[src/rtl/cgol_pkg.sv]
// Shared types, constants and helpers for the cellular-automaton engine.
//   state_t      : engine state encoding
//   WINDOW_SIZE  : cells in the 3x3 neighbourhood window
//   SELF_IDX     : window bit holding the cell under evaluation
//   win_dr/win_dc: row/column offset (0..2, i.e. -1..+1) of window slot k
//   popcount9    : number of set bits in a 9-bit window
package cgol_pkg;

  localparam int unsigned WINDOW_SIZE = 9;
  localparam int unsigned SELF_IDX    = 4;
  localparam int unsigned K_W         = 4;

  typedef enum logic [2:0] {
    S_IDLE    = 3'd0,
    S_FETCH   = 3'd1,
    S_CAPTURE = 3'd2,
    S_EVAL    = 3'd3,
    S_WRITE   = 3'd4,
    S_DONE    = 3'd5
  } state_t;

  // Row offset of window slot k (slots are walked row-major).
  function automatic logic [1:0] win_dr(input logic [K_W-1:0] k);
    return 2'(k / 4'd3);
  endfunction

  // Column offset of window slot k.
  function automatic logic [1:0] win_dc(input logic [K_W-1:0] k);
    return 2'(k % 4'd3);
  endfunction

  function automatic logic [3:0] popcount9(input logic [WINDOW_SIZE-1:0] w);
    logic [3:0] n;
    n = 4'd0;
    for (int i = 0; i < int'(WINDOW_SIZE); i++) begin
      n = n + 4'(w[i]);
    end
    return n;
  endfunction

endpackage

[src/rtl/cgol_rule_eval.sv]
// Combinational birth/survival rule evaluation for one cell.
//   window : 9-bit neighbourhood, bit SELF_IDX is the cell itself
//   next_c : next-generation value of the cell
module cgol_rule_eval
  import cgol_pkg::*;
#(
  parameter logic [8:0] RULE_B = 9'b000001000,
  parameter logic [8:0] RULE_S = 9'b000001100
) (
  input  logic [WINDOW_SIZE-1:0] window,
  output logic                   next_c
);

  logic [3:0] total;
  logic [3:0] neighbours;

  // Neighbour count excludes the cell itself, so it ranges 0..8.
  always_comb begin
    total      = popcount9(window);
    neighbours = total - 4'(window[SELF_IDX]);
    next_c     = window[SELF_IDX] ? RULE_S[neighbours] : RULE_B[neighbours];
  end

endmodule

[src/rtl/cgol_engine.sv]
// Life-like cellular-automaton generation engine for a ROWS x COLS board in
// double-banked external single-port memory. Each generation reads bank
// o_bank and writes bank ~o_bank, one cell at a time.
// Optional feature macro: CGOL_WRAP_EN (toroidal boundary); when undefined
// the boundary is dead and out-of-grid window slots issue no memory request.
// Ports:
//   clk, rst_n            clock and synchronous active-low reset
//   i_start               start one generation (accepted in idle only)
//   o_busy, o_done        generation in progress / one-cycle completion pulse
//   o_bank, o_gen_count   bank of the latest complete board / generation count
//   o_mem_req/we/addr/wdata, i_mem_gnt, i_mem_rdata
//                         single-port memory handshake; read data arrives
//                         one cycle after a granted read
module cgol_engine
  import cgol_pkg::*;
#(
  parameter int unsigned ROWS   = 8,
  parameter int unsigned COLS   = 8,
  parameter logic [8:0]  RULE_B = 9'b000001000,
  parameter logic [8:0]  RULE_S = 9'b000001100,
  localparam int unsigned CELL_W = $clog2(ROWS * COLS),
  localparam int unsigned ADDR_W = CELL_W + 1
) (
  input  logic              clk,
  input  logic              rst_n,
  input  logic              i_start,
  output logic              o_busy,
  output logic              o_done,
  output logic              o_bank,
  output logic [15:0]       o_gen_count,
  output logic              o_mem_req,
  output logic              o_mem_we,
  output logic [ADDR_W-1:0] o_mem_addr,
  output logic              o_mem_wdata,
  input  logic              i_mem_gnt,
  input  logic              i_mem_rdata
);

  localparam int unsigned ROW_W = $clog2(ROWS);
  localparam int unsigned COL_W = $clog2(COLS);
`ifdef CGOL_WRAP_EN
  localparam bit WRAP_EN = 1'b1;
`else
  localparam bit WRAP_EN = 1'b0;
`endif
  localparam logic [ROW_W-1:0] ROW_LAST = ROW_W'(ROWS - 1);
  localparam logic [COL_W-1:0] COL_LAST = COL_W'(COLS - 1);
  localparam logic [K_W-1:0]   K_LAST   = K_W'(WINDOW_SIZE - 1);

  state_t                 state;
  state_t                 state_nxt;
  logic [ROW_W-1:0]       row;
  logic [COL_W-1:0]       col;
  logic [K_W-1:0]         k;
  logic [WINDOW_SIZE-1:0] window;
  logic                   rd_pending;
  logic [K_W-1:0]         rd_idx;
  logic                   next_cell;
  logic                   eval_next_c;

  logic [1:0]             dr;
  logic [1:0]             dc;
  logic [ROW_W-1:0]       nb_row;
  logic [COL_W-1:0]       nb_col;
  logic                   row_ok;
  logic                   col_ok;
  logic                   nb_valid;
  logic [CELL_W-1:0]      nb_addr;
  logic [CELL_W-1:0]      cell_addr;
  logic                   last_cell;
  logic                   fetch_step;

  // Neighbour coordinates of window slot k; wrap by explicit compare.
  always_comb begin
    dr     = win_dr(k);
    dc     = win_dc(k);
    nb_row = row;
    nb_col = col;
    row_ok = 1'b1;
    col_ok = 1'b1;
    case (dr)
      2'd0: begin
        if (row == '0) begin
          nb_row = ROW_LAST;
          row_ok = WRAP_EN;
        end else begin
          nb_row = row - ROW_W'(1);
        end
      end
      2'd2: begin
        if (row == ROW_LAST) begin
          nb_row = '0;
          row_ok = WRAP_EN;
        end else begin
          nb_row = row + ROW_W'(1);
        end
      end
      default: nb_row = row;
    endcase
    case (dc)
      2'd0: begin
        if (col == '0) begin
          nb_col = COL_LAST;
          col_ok = WRAP_EN;
        end else begin
          nb_col = col - COL_W'(1);
        end
      end
      2'd2: begin
        if (col == COL_LAST) begin
          nb_col = '0;
          col_ok = WRAP_EN;
        end else begin
          nb_col = col + COL_W'(1);
        end
      end
      default: nb_col = col;
    endcase
    nb_valid   = row_ok & col_ok;
    nb_addr    = CELL_W'(32'(nb_row) * COLS + 32'(nb_col));
    cell_addr  = CELL_W'(32'(row) * COLS + 32'(col));
    last_cell  = (row == ROW_LAST) && (col == COL_LAST);
    // Out-of-grid slots make no request but still take one cycle.
    fetch_step = ~nb_valid | i_mem_gnt;
  end

  cgol_rule_eval #(
    .RULE_B (RULE_B),
    .RULE_S (RULE_S)
  ) u_rule_eval (
    .window (window),
    .next_c (eval_next_c)
  );

  // State register.
  always_ff @(posedge clk) begin
    if (!rst_n) begin
      state <= S_IDLE;
    end else begin
      state <= state_nxt;
    end
  end

  // Next-state logic.
  always_comb begin
    state_nxt = state;
    case (state)
      S_IDLE:    if (i_start) state_nxt = S_FETCH;
      S_FETCH:   if (fetch_step && (k == K_LAST)) state_nxt = S_CAPTURE;
      S_CAPTURE: state_nxt = S_EVAL;
      S_EVAL:    state_nxt = S_WRITE;
      S_WRITE:   if (i_mem_gnt) state_nxt = last_cell ? S_DONE : S_FETCH;
      S_DONE:    state_nxt = S_IDLE;
      default:   state_nxt = S_IDLE;
    endcase
  end

  // Memory request decode from registered state.
  always_comb begin
    o_mem_req   = 1'b0;
    o_mem_we    = 1'b0;
    o_mem_addr  = '0;
    o_mem_wdata = 1'b0;
    case (state)
      S_FETCH: begin
        o_mem_req  = nb_valid;
        o_mem_addr = {o_bank, nb_addr};
      end
      S_WRITE: begin
        o_mem_req   = 1'b1;
        o_mem_we    = 1'b1;
        o_mem_addr  = {~o_bank, cell_addr};
        o_mem_wdata = next_cell;
      end
      default: ;
    endcase
  end

  // Datapath: cell/window counters, read capture, status outputs.
  always_ff @(posedge clk) begin
    if (!rst_n) begin
      row         <= '0;
      col         <= '0;
      k           <= '0;
      window      <= '0;
      rd_pending  <= 1'b0;
      rd_idx      <= '0;
      next_cell   <= 1'b0;
      o_busy      <= 1'b0;
      o_done      <= 1'b0;
      o_bank      <= 1'b0;
      o_gen_count <= '0;
    end else begin
      rd_pending <= 1'b0;
      o_done     <= 1'b0;
      // Read data lands one cycle after its grant.
      if (rd_pending) window[rd_idx] <= i_mem_rdata;
      case (state)
        S_IDLE: begin
          if (i_start) begin
            row    <= '0;
            col    <= '0;
            k      <= '0;
            o_busy <= 1'b1;
          end
        end
        S_FETCH: begin
          if (fetch_step) begin
            if (nb_valid) begin
              rd_pending <= 1'b1;
              rd_idx     <= k;
            end else begin
              window[k] <= 1'b0;
            end
            k <= (k == K_LAST) ? '0 : k + K_W'(1);
          end
        end
        S_EVAL: next_cell <= eval_next_c;
        S_WRITE: begin
          if (i_mem_gnt) begin
            if (last_cell) begin
              o_done      <= 1'b1;
              o_busy      <= 1'b0;
              o_bank      <= ~o_bank;
              o_gen_count <= o_gen_count + 16'd1;
            end else if (col == COL_LAST) begin
              col <= '0;
              row <= row + ROW_W'(1);
            end else begin
              col <= col + COL_W'(1);
            end
          end
        end
        default: ;
      endcase
    end
  end

endmodule

[config.mk]
export PLATFORM = ihp-sg13g2
export DESIGN_NAME = cgol_engine
export DESIGN_NICKNAME = d
export VERILOG_FILES = /design/src/rtl/cgol_pkg.sv /design/src/rtl/cgol_rule_eval.sv /design/src/rtl/cgol_engine.sv
export SDC_FILE = /design/constraint.sdc
export NUM_CORES = 1
export LEC_CHECK = 0
export ABC_AREA = 0
export BUFFER_PORTS_ARGS = -buffer_cell sg13g2_buf_2
export CORE_UTILIZATION = 55
export DETAILED_ROUTE_END_ITERATION = 10
export GPL_TIMING_DRIVEN = 1
export PLACE_DENSITY = 0.78
export SETUP_SLACK_MARGIN = 0.02
export SYNTH_ARGS = -nofsm -noshare
export SYNTH_HDL_FRONTEND = slang
export SYNTH_HIERARCHICAL = 1
export SYNTH_SLANG_ARGS = --single-unit
[constraint.sdc]
create_clock -name clk -period 1.4 [get_ports clk]
set_clock_uncertainty 0.2 [all_clocks]
set_input_delay 0.21 -clock clk [delete_from_list [all_inputs] [get_ports clk]]
set_output_delay 0.21 -clock clk [all_outputs]
set_load 0.1 [all_outputs]
==> impl_metrics.csv, run 1 <==
group,metric,value,unit
run_status,outcome,"complete, but fails checks",
run_status,violations,"negative setup slack",
grt,grt_max_degree,9,
timing,rsz0062_at_grt,"yes",
cells_and_area,finalNetCount,680,
detailed_routing,drcViolationCount,0,
detailed_routing,vias_per_cell,6.89,
cells_and_area,diodes,0,
synth,synth_ff_type,"dfrbpq_1",
setup_path,cp_max_fo,5,
detailed_routing,wl,20300,µm
pwr,p_per_area,307,mW/mm²
floorplan,io_pins,34,
grt,overflow,0,
detailed_routing,first_pass_iters,5,
timing,setup_viol_count_final,56,
detailed_routing,drtAntennaViolNets,0,
pwr,total_power,2.79,mW
cts,cts_tree,"built",
cells_and_area,fill_cells,343,
floorplan,chipHeight,141,µm
synth,synth_area_per_cell,14.3,µm²
setup_path,worst_ep_arrival_time,1620,ps
synth,syn_inst,432,
floorplan,start_util,0.574,
timing,worst_pin_slew,258,ps
detailed_routing,metal3WireLength,6950,µm
placement,dp_hpwl,10700,µm
run,max_cap_viol_count,0,
cells_and_area,drive_gt1_frac,0.255,
cts,cts_made_buffers,9,
synth,ys_top_cells_by_area,"dfrbpq_1 37%, o21ai_1 5.5%, nor2_1 5.0%",
cts,path_clk_slew,60,ps
synth,synth_top_area_frac,0.374,
floorplan,design.core.area,0.0107,mm²
floorplan,die-area,0.0198,mm²
worst_hold_path,hold_path.class,"primary input to flip-flop",
timing,fin_crit_sh,1.45,
floorplan,num_rows,27,
placement,portBuffers,33,
detailed_routing,avgRoutedWirePerCell,29.9,µm
timing,final-hold-violation-count,0,
timing,fmax,492,MHz
grt,grt_pass1_vias,3963,
detailed_routing,route.metal4.wl,3500,µm
cts,cts-root-buf,"buf_4",
synth,synth-seq-area-share,0.374,
setup_path,criticalPathCategory,"flip-flop to output pin",
cells_and_area,stdcell_count,678,
cts,clkSinkCount,47,
timing,fin_hold_ws,120,ps
synth,ys_types,36,
setup_path,critPathLaunch,"k[2]$_SDFFE_PN0P_",
floorplan,tapCellCount,0,
cts,clockBufferDepth,2,
cells_and_area,area_growth,47.8,%
pwr,peakVddDrop,2830,µV
placement,routabilityCongestion,0.506,
setup_path,startpoint_type,"flip-flop",
worst_hold_path,hold_depth,5,
setup_path,cp-endpoint,"o_mem_addr[4]",
synth,yosys.area.top_type,"dfrbpq_1",
cts,cts.htree.levels,3,
grt,grt_pass1_wl,25800,µm
placement,dp_cells,616,
timing,slew_violations,0,
timing,maxSlewHeadroom,0.897,
setup_path,ff2ff_setup_slack,-500,ps
detailed_routing,vias,4674,
grt,grt_util_all_layers,0.115,
timing,min_period,2030,ps
floorplan,die_w,141,µm
setup_path,r2r-end,"k[2]$_SDFFE_PN0P_",
detailed_routing,wl_metal2,9780,µm
setup_path,reg2reg_from,"k[2]$_SDFFE_PN0P_",
pwr,p_leak,190,nW
synth,synth.yosys.warnings,4,
grt,antenna_found_initial,0,
synth,synth-seq-cells,47,
synth,synthesis.area,0.00616,mm²
setup_path,reg2reg_depth,9,
cts,clk_latency,250,ps
setup_path,endpoint_kind,"output pin",
timing,drv_fanout,0,
timing,setup_slack,-634,ps
detailed_routing,drtIter0Drc,586,
setup_path,required,990,ps
## flip-flops by register name (all words and copies together) (netlist names), 3 cells and up
name and cells:
window 9, o_gen_count 16, col 3, state 3, k 4, row 3, rd_idx 4
## layout by cell type (no fill, tap or decap), types with 9 or more instances in the layout
cell type,n
a21o_1,10
a21oi_1,14
a21oi_2,9
a221oi_1,13
and2_1,17
buf_1,121
buf_16,10
buf_2,53
buf_4,13
buf_8,23
dfrbpq_1,26
dfrbpq_2,21
inv_1,23
mux2_1,14
nand2_1,35
nand2b_1,10
nand3_1,25
nand4_1,9
nor2_1,38
nor3_2,11
o21ai_1,37
tiehi,47
xnor2_1,18
## per-layer routing
| metal | global-route usage | vias up | share of wire |
|---|---|---|---|
| Metal1 | - | 1988 | - |
| Metal2 | 0.330 | 2160 | 0.48 |
| Metal3 | 0.141 | 506 | 0.34 |
| Metal4 | 0.0115 | 20 | 0.17 |
| Metal5 | 0 | - | 0.0035 |
## power breakdown
part	switching, mW	internal, mW
registers	0.00563	1.82
clock network	0.349	0.272
logic	0.203	0.143
## critical path, cell delays in order, from the launching register on
cell and delay (ps):
dfrbpq_2 250, buf_8 100, nor2b_2 150, mux2_1 140, buf_1 90, a21oi_2 50
o21ai_1 190, nand2_1 110, o21ai_1 130, buf_16 160
## stage by stage
step / worst slack, ps / instance area (µm²) / setup TNS (ps) / util
after CTS: -440 / 8760 / -8320 / 0.817
after detailed placement: -315 / 7990 / -7470 / 0.744
after global placement: -289 / 7990 / -5330 / 0.744
after floorplan: -660 / 6720 / -3330 / -
final: -634 / 9100 / -17790 / 0.848
after global routing: -734 / 9100 / -22890 / 0.848
## synthesized netlist by cell type, types with 8 or more instances
cell      instances
a21o_1           12
a21oi_1          22
a221oi_1         13
a22oi_1           8
and2_1           20
buf_1            11
dfrbpq_1         47
inv_1            25
mux2_1           15
nand2_1          40
nand2b_1         11
nand3_1          25
nand4_1           9
nor2_1           42
nor3_1           18
nor4_1            8
o21ai_1          37
xnor2_1          18
xor2_1            8
## layout make-up
type | count | area, µm² | share of cell area
Timing Repair Buffer | 209 | 2420 | 0.266
Sequential cell | 47 | 2340 | 0.257
Clock inverter | 1 | 5.44 | 0.000598
Multi-Input combinational cell | 336 | 3680 | 0.404
Clock buffer | 13 | 160 | 0.0175
Inverter | 25 | 156 | 0.0171
Tie cell | 47 | 341 | 0.0375
## cell families (layout without fill, tap and decap cells)
kind of cell | after synthesis | after routing | synth area share
XOR/XNOR | 26 | 26 | 0.0613
flip-flops | 47 | 47 | 0.374
AND/OR/NAND/NOR | 201 | 201 | 0.294
buffers and inverters | 48 | 248 | 0.0634
AO/OA/AOI/OAI | 93 | 93 | 0.159
other | 1 | 47 | 0.00118
multiplexers | 16 | 16 | 0.0475
## repair_timing
item                                    in CTS  in global routing
setup buffers                               36                 20
gates resized for setup                     61                 41
hold buffers                                 2                  0
pin swaps                                   48                 29
gates cloned                                 0                  0
hold endpoints to repair                     3                  0
endpoints found under the setup margin      52                 55
## worst min-delay path by stage
stage          slack (ps)                     to                   start
2_1_floorplan         110   window[8]$_SDFF_PN0_  rd_idx[3]$_SDFFE_PN0P_
3_3_place_gp           80    o_busy$_SDFFE_PN0P_     o_busy$_SDFFE_PN0P_
3_5_place_dp           80    o_busy$_SDFFE_PN0P_     o_busy$_SDFFE_PN0P_
4_1_cts                70  state[0]$_SDFFE_PN0P_                 i_start
5_1_grt                90  state[0]$_SDFFE_PN0P_                 i_start
6_report              120  state[0]$_SDFFE_PN0P_                 i_start
Note: power is estimated with default switching activity, not from simulation.
==> inputs of run 2 (changes only) <==
--- a/config.mk
+++ b/config.mk
@@ -13,4 +13,5 @@
 export PLACE_DENSITY = 0.78
 export SETUP_SLACK_MARGIN = 0.02
+export SKIP_CTS_REPAIR_TIMING = 1
 export SYNTH_ARGS = -nofsm -noshare
 export SYNTH_HDL_FRONTEND = slang
==> constraint.sdc (replaced) <==
create_clock -name clk -period 1.4 [get_ports clk]
set_clock_uncertainty 0.2 [all_clocks]
set_input_delay 0 -clock clk [delete_from_list [all_inputs] [get_ports clk]]
set_output_delay 0 -clock clk [all_outputs]
set_load 0.1 [all_outputs]
==> run 2 against run 1 <==
- the run still ends with negative setup slack unresolved
- largest power group unchanged
- non-clock buffer count is 17 lower
- critical path type unchanged
- final area is 5.3% lower
- die area stayed put
- cell count is 2.2% lower
- sequential share of layout area is 1.5 points higher
- first-iteration DRC count is 28% lower
- utilization is 4.5 points lower
- power is 2.2% lower
- combinational power is 15% lower
- setup slack better by 250 ps
- worst hold slack better by 28 ps
- count of clock-buffer cells in the layout is 2 higher
==> impl_metrics.csv, run 2 (synthesized netlist as in run 1, its figures left out) <==
group,metric,value,unit
grt,grt_use_metal3,0.136,
pwr,power_frac_seq,0.669,
cells_and_area,largest_register_ffs,16,
setup_path,path_delay_family,"buffers and inverters",
setup_path,worst_ep_arrival_time,1590,ps
detailed_routing,vias,3957,
worst_hold_path,hold_path.class,"flip-flop to flip-flop",
floorplan,design.core.area,0.0107,mm²
cts,cts.htree.levels,3,
setup_path,worst_path_max_delay_cell,"dfrbpq_2",
setup_path,criticalPathCategory,"flip-flop to output pin",
cts,clk_latency,240,ps
setup_path,startpoint_type,"flip-flop",
cells_and_area,final_util,0.803,
detailed_routing,wl,15100,µm
setup_path,reg2reg_from,"col[2]$_SDFFE_PN0P_",
setup_path,cp_cell_sequence,"buf_8 > and4_1 > o21ai_1 > nand3_1 > a221oi_1 > buf_2 > nand2_2 > buf_2 > o21ai_1 > buf_2 > buf_16",
floorplan,io_pins,34,
cells_and_area,top_register,"o_gen_count",
setup_path,r2r-end,"window[5]$_SDFF_PN0_",
grt,grt_pass1_vias,3637,
setup_path,required,1200,ps
setup_path,ff2ff_setup_slack,-270,ps
setup_path,cp_max_fo,5,
timing,fmax,560,MHz
floorplan,chipHeight,141,µm
placement,portBuffers,33,
timing,rsz0062_at_grt,"yes",
worst_hold_path,hold_depth,2,
placement,placed_area,0.00789,mm²
cts,cts_tree,"built",
detailed_routing,drtIter0Drc,423,
cts,clkSinkCount,47,
pwr,peakVddDrop,3510,µV
detailed_routing,avgRoutedWirePerCell,22.8,µm
run,max_cap_viol_count,0,
run_status,outcome,"complete, but fails checks",
cts,path_clk_slew,60,ps
grt,grt_busiest_layer,"Metal2",
timing,slew_violations,0,
pwr,power_frac_comb,0.108,
cells_and_area,area_growth,40.0,%
detailed_routing,first_pass_iters,4,
cells_and_area,finalNetCount,663,
worst_hold_path,hp-start,"o_gen_count[15]$_SDFFE_PN0P_",
timing,maxSlewHeadroom,0.873,
pwr,pwr-share-clk,0.224,
cells_and_area,layout_commonest_cell,"buf_1",
pwr,p_leak,193,nW
placement,dp_hpwl,10800,µm
cts,cts_made_buffers,9,
pwr,p_switching,0.503,mW
floorplan,die_w,141,µm
cts,cts-root-buf,"buf_4",
timing,fin_crit_sh,1.28,
grt,grt_max_degree,9,
pwr,p_sw_frac,0.184,
floorplan,die-area,0.0198,mm²
timing,drv_fanout,0,
timing,fin_hold_ws,148,ps
run_status,violations,"negative setup slack",
grt,grt_pass1_wl,22400,µm
setup_path,endpoint_kind,"output pin",
timing,final-hold-violation-count,0,
pwr,internal_power,2.22,mW
placement,routabilityCongestion,0.503,
timing,setup_viol_count_final,42,
worst_hold_path,holdPathEnd,"o_gen_count[15]$_SDFFE_PN0P_",
floorplan,tapCellCount,0,
detailed_routing,drtAntennaViolNets,0,
timing,min_period,1790,ps
cells_and_area,fin_area,0.00862,mm²
cells_and_area,diodes,0,
cells_and_area,drive_gt1_frac,0.225,
setup_path,reg2reg_depth,10,
cts,clockBufferDepth,2,
detailed_routing,vias_per_cell,5.97,
timing,worst_pin_slew,317,ps
setup_path,cp_slowest_stage_delay,220,ps
floorplan,start_util,0.574,
grt,antenna_found_initial,0,
cells_and_area,reg_top3,"o_gen_count: 16 flops, window: 9 flops",
timing,setup_slack,-386,ps
cells_and_area,final_cell_mix,"125 x buf_1, 50 x buf_2, 47 x tiehi, 37 x o21ai_1, 36 x nor2_1",
grt,overflow,0,
pwr,p_per_area,316,mW/mm²
pwr,total_power,2.73,mW
grt,use_metal4,0.00211,
detailed_routing,drcViolationCount,0,
setup_path,crit_path_frequent_cell,"buf_2",
grt,grt_use_metal2,0.267,
grt,grt_util_all_layers,0.0971,
setup_path,critical_path_cell_count,11,
floorplan,num_rows,27,
setup_path,path_buf_inv,5,
==> run 2: cell types whose count changed in the layout (fill, tap and decap cells not counted), moves of 3 or more <==
cell / delta
nor3_1: +3
dlygate4sd3_1: +3
buf_2: -3
buf_1: +4
nor3_2: -3
buf_8: -16
==> run 2: tightest hold or removal path: cells and delay by family, from the launching register on <==
family | cells | cell delay (ps)
AOI/OAI and AO/OA | 2 | 110
DFF | 1 | 200
==> run 2: worst max-delay path by stage <==
stage	start	to
floorplan	col[1]$_SDFFE_PN0P_	o_mem_req
global placement	k[3]$_SDFFE_PN0P_	window[5]$_SDFF_PN0_
detailed placement	col[2]$_SDFFE_PN0P_	k[2]$_SDFFE_PN0P_
CTS	col[2]$_SDFFE_PN0P_	o_mem_req
global route	col[2]$_SDFFE_PN0P_	o_mem_req
finish	col[2]$_SDFFE_PN0P_	o_mem_req
==> run 2: power by group through the flow <==
stage | combinational (mW) | sequential, mW | clock (mW)
4_1_cts | 0.264 | 1.82 | 0.611
3_5_place_dp | 0.261 | 1.85 | 0
6_report | 0.294 | 1.82 | 0.610
5_1_grt | 0.312 | 1.82 | 0.678
2_1_floorplan | 0.147 | 1.86 | 0
3_3_place_gp | 0.256 | 1.85 | 0
==> run 2: per-layer routing <==
metal	up-vias	wire length (µm)
Metal1	1961	-
Metal2	1780	8320
Metal3	212	5680
Metal4	4	1100
Metal5	-	34
==> run 2: final cells by class <==
| cell class | count | area, µm² |
|---|---|---|
| Clock inverter | 1 | 5.44 |
| Fill cell | 436 | 2110 |
| Sequential cell | 47 | 2340 |
| Multi-Input combinational cell | 336 | 3640 |
| Tie cell | 47 | 341 |
| Clock buffer | 15 | 174 |
| Timing Repair Buffer | 192 | 1970 |
| Inverter | 25 | 142 |
==> run 2: per-stage QoR <==
stage	setup TNS [ps]	setup WS (ps)	cells
6_report	-7270	-386	663
5_1_grt	-10200	-506	663
4_1_cts	-7030	-431	633
3_5_place_dp	-3780	-190	617
3_3_place_gp	-2000	-124	617
2_1_floorplan	-2170	-450	478
==> inputs of run 3 (changes only) <==
Settings changed: ABC_CLOCK_PERIOD_IN_PS from default to 1400, CELL_PAD_IN_SITES_DETAIL_PLACEMENT from default to 1, CELL_PAD_IN_SITES_GLOBAL_PLACEMENT from default to 2, CORE_UTILIZATION 55 to 35, PLACE_DENSITY 0.78 to 0.77.
==> run 3 against run 2 <==
- the run still ends with negative setup slack unresolved
- setup slack got worse by 47 ps
- count of clock-buffer cells in the layout unchanged
- sequential share of layout area decreased by 0.97 points
- power increased by 0.59%
- critical endpoint unchanged
- critical path depth unchanged
- highest routed layer is now Metal4
- largest cell class unchanged
- die area increased by 42%
==> impl_metrics.csv, run 3 (synthesized netlist as in run 1, its figures left out) <==
group,metric,value,unit
run_status,outcome,"complete, but fails checks",
run_status,violations,"negative setup slack",
timing,min_period,1830,ps
detailed_routing,vias_per_cell,5.56,
timing,maxSlewHeadroom,0.904,
setup_path,worst_path_max_delay_cell,"dfrbpq_2",
setup_path,required,1200,ps
floorplan,start_util,0.363,
cells_and_area,reg_top3,"o_gen_count: 16 flops, window: 9 flops",
setup_path,criticalPathCategory,"flip-flop to output pin",
grt,grt_pass1_vias,3860,
run,max_cap_viol_count,0,
pwr,p_per_area,307,mW/mm²
placement,portBuffers,33,
floorplan,tapCellCount,0,
floorplan,design.core.area,0.0170,mm²
detailed_routing,drtIter0Drc,183,
detailed_routing,drtAntennaViolNets,0,
grt,antenna_found_initial,0,
cts,clk_latency,240,ps
floorplan,die_w,168,µm
setup_path,startpoint_type,"flip-flop",
setup_path,r2r-end,"state[0]$_SDFFE_PN0P_",
detailed_routing,wl,16100,µm
floorplan,num_rows,34,
timing,setup_slack,-433,ps
placement,dp_cells,629,
cells_and_area,stdcell_count,697,
cells_and_area,largest_register_ffs,16,
grt,grt_max_degree,9,
placement,dp_hpwl,12200,µm
cells_and_area,layout_commonest_cell,"buf_1",
setup_path,path_buf_inv,5,
placement,routabilityCongestion,0.486,
grt,grt_pass1_wl,24500,µm
cells_and_area,fill_cells,1262,
cells_and_area,final_cell_mix,"150 x buf_1, 55 x buf_2, 47 x tiehi, 39 x nor2_1, 37 x o21ai_1",
worst_hold_path,holdPathEnd,"o_busy$_SDFFE_PN0P_",
pwr,p_leak,471,nW
cells_and_area,final_util,0.527,
setup_path,endpoint_kind,"output pin",
timing,fin_crit_sh,1.31,
setup_path,cp_slowest_stage_delay,230,ps
cells_and_area,finalNetCount,697,
floorplan,chipHeight,168,µm
worst_hold_path,hp-start,"o_busy$_SDFFE_PN0P_",
cells_and_area,area_growth,45.3,%
cts,clockBufferDepth,2,
pwr,peakVddDrop,7840,µV
timing,fmax,545,MHz
detailed_routing,drcViolationCount,0,
worst_hold_path,hold_depth,2,
timing,setup_viol_count_final,49,
cts,cts_tree,"built",
detailed_routing,avgRoutedWirePerCell,23.1,µm
timing,drv_fanout,0,
detailed_routing,vias,3877,
floorplan,die-area,0.0281,mm²
cts,cts.htree.levels,3,
worst_hold_path,hold_path.class,"flip-flop to flip-flop",
pwr,total_power,2.74,mW
timing,final-hold-violation-count,0,
detailed_routing,first_pass_iters,4,
setup_path,reg2reg_from,"k[3]$_SDFFE_PN0P_",
setup_path,reg2reg_depth,11,
grt,overflow,0,
cells_and_area,diodes,0,
timing,worst_pin_slew,240,ps
timing,slew_violations,0,
cts,path_clk_slew,50,ps
cts,cts-root-buf,"buf_4",
cts,cts_made_buffers,9,
cells_and_area,top_register,"o_gen_count",
setup_path,ff2ff_setup_slack,-270,ps
setup_path,cp_max_fo,7,
setup_path,path_delay_family,"buffers and inverters",
floorplan,io_pins,34,
grt,grt_util_all_layers,0.0744,
setup_path,worst_ep_arrival_time,1630,ps
cells_and_area,drive_gt1_frac,0.237,
cts,clkSinkCount,47,
timing,rsz0062_at_grt,"yes",
setup_path,cp_cell_sequence,"buf_1 > nor4_2 > o21ai_1 > nand3_1 > a221oi_1 > buf_4 > nand2_2 > buf_1 > o21ai_1 > buf_2 > buf_16",
## run 3: metrics by stage
step           worst slack [ps]  TNS, ps  cell area, µm²  hold WS, ps
2_1_floorplan              -450    -2170            6670        -83.8
3_3_place_gp               -234    -4050            8000         57.2
3_5_place_dp               -261    -5610            8000         55.4
4_1_cts                    -528    -8830            8180         -200
5_1_grt                    -543   -12470            8940          140
6_report                   -433    -7400            8940          113
## run 3: how the worst max path moves through the flow
stage | start | to | slack (ps) | cells after the start
final | k[3]$_SDFFE_PN0P_ | o_mem_req | -430 | 11
after global placement | col[2]$_SDFFE_PN0P_ | o_gen_count[14]$_SDFFE_PN0P_ | -230 | 6
after detailed placement | col[2]$_SDFFE_PN0P_ | o_gen_count[15]$_SDFFE_PN0P_ | -260 | 6
after global routing | k[3]$_SDFFE_PN0P_ | o_mem_addr[1] | -540 | 9
after CTS | k[3]$_SDFFE_PN0P_ | o_mem_req | -530 | 12
after floorplan | col[1]$_SDFFE_PN0P_ | o_mem_req | -450 | 8
## run 3: routing by layer
metal	track usage	wire [µm]	vias up	part of all wire
Metal1	-	-	2030	-
Metal2	0.195	9230	1776	0.57
Metal3	0.112	6580	71	0.41
Metal4	0	309	0	0.019
Metal5	0	0	-	0
## run 3: cell type report
class                           count  area [µm²]  area share
Clock inverter                      1        5.44    0.000609
Multi-Input combinational cell    336        3680       0.412
Timing Repair Buffer              226        2250       0.252
Clock buffer                       15         174      0.0195
Tie cell                           47         341      0.0381
Inverter                           25         145      0.0162
Sequential cell                    47        2350       0.262
## run 3: power breakdown
group / internal (mW) / total (mW) / switching [mW]
registers: 1.82 / 1.82 / 0.00335
clock network: 0.287 / 0.618 / 0.330
logic: 0.125 / 0.304 / 0.178
total: 2.23 / 2.74 / 0.512
## run 3: worst min-delay path: stages, from the launching register on
cell and delay [ps]:
dfrbpq_1 190, a21oi_1 60, nor3_2 40
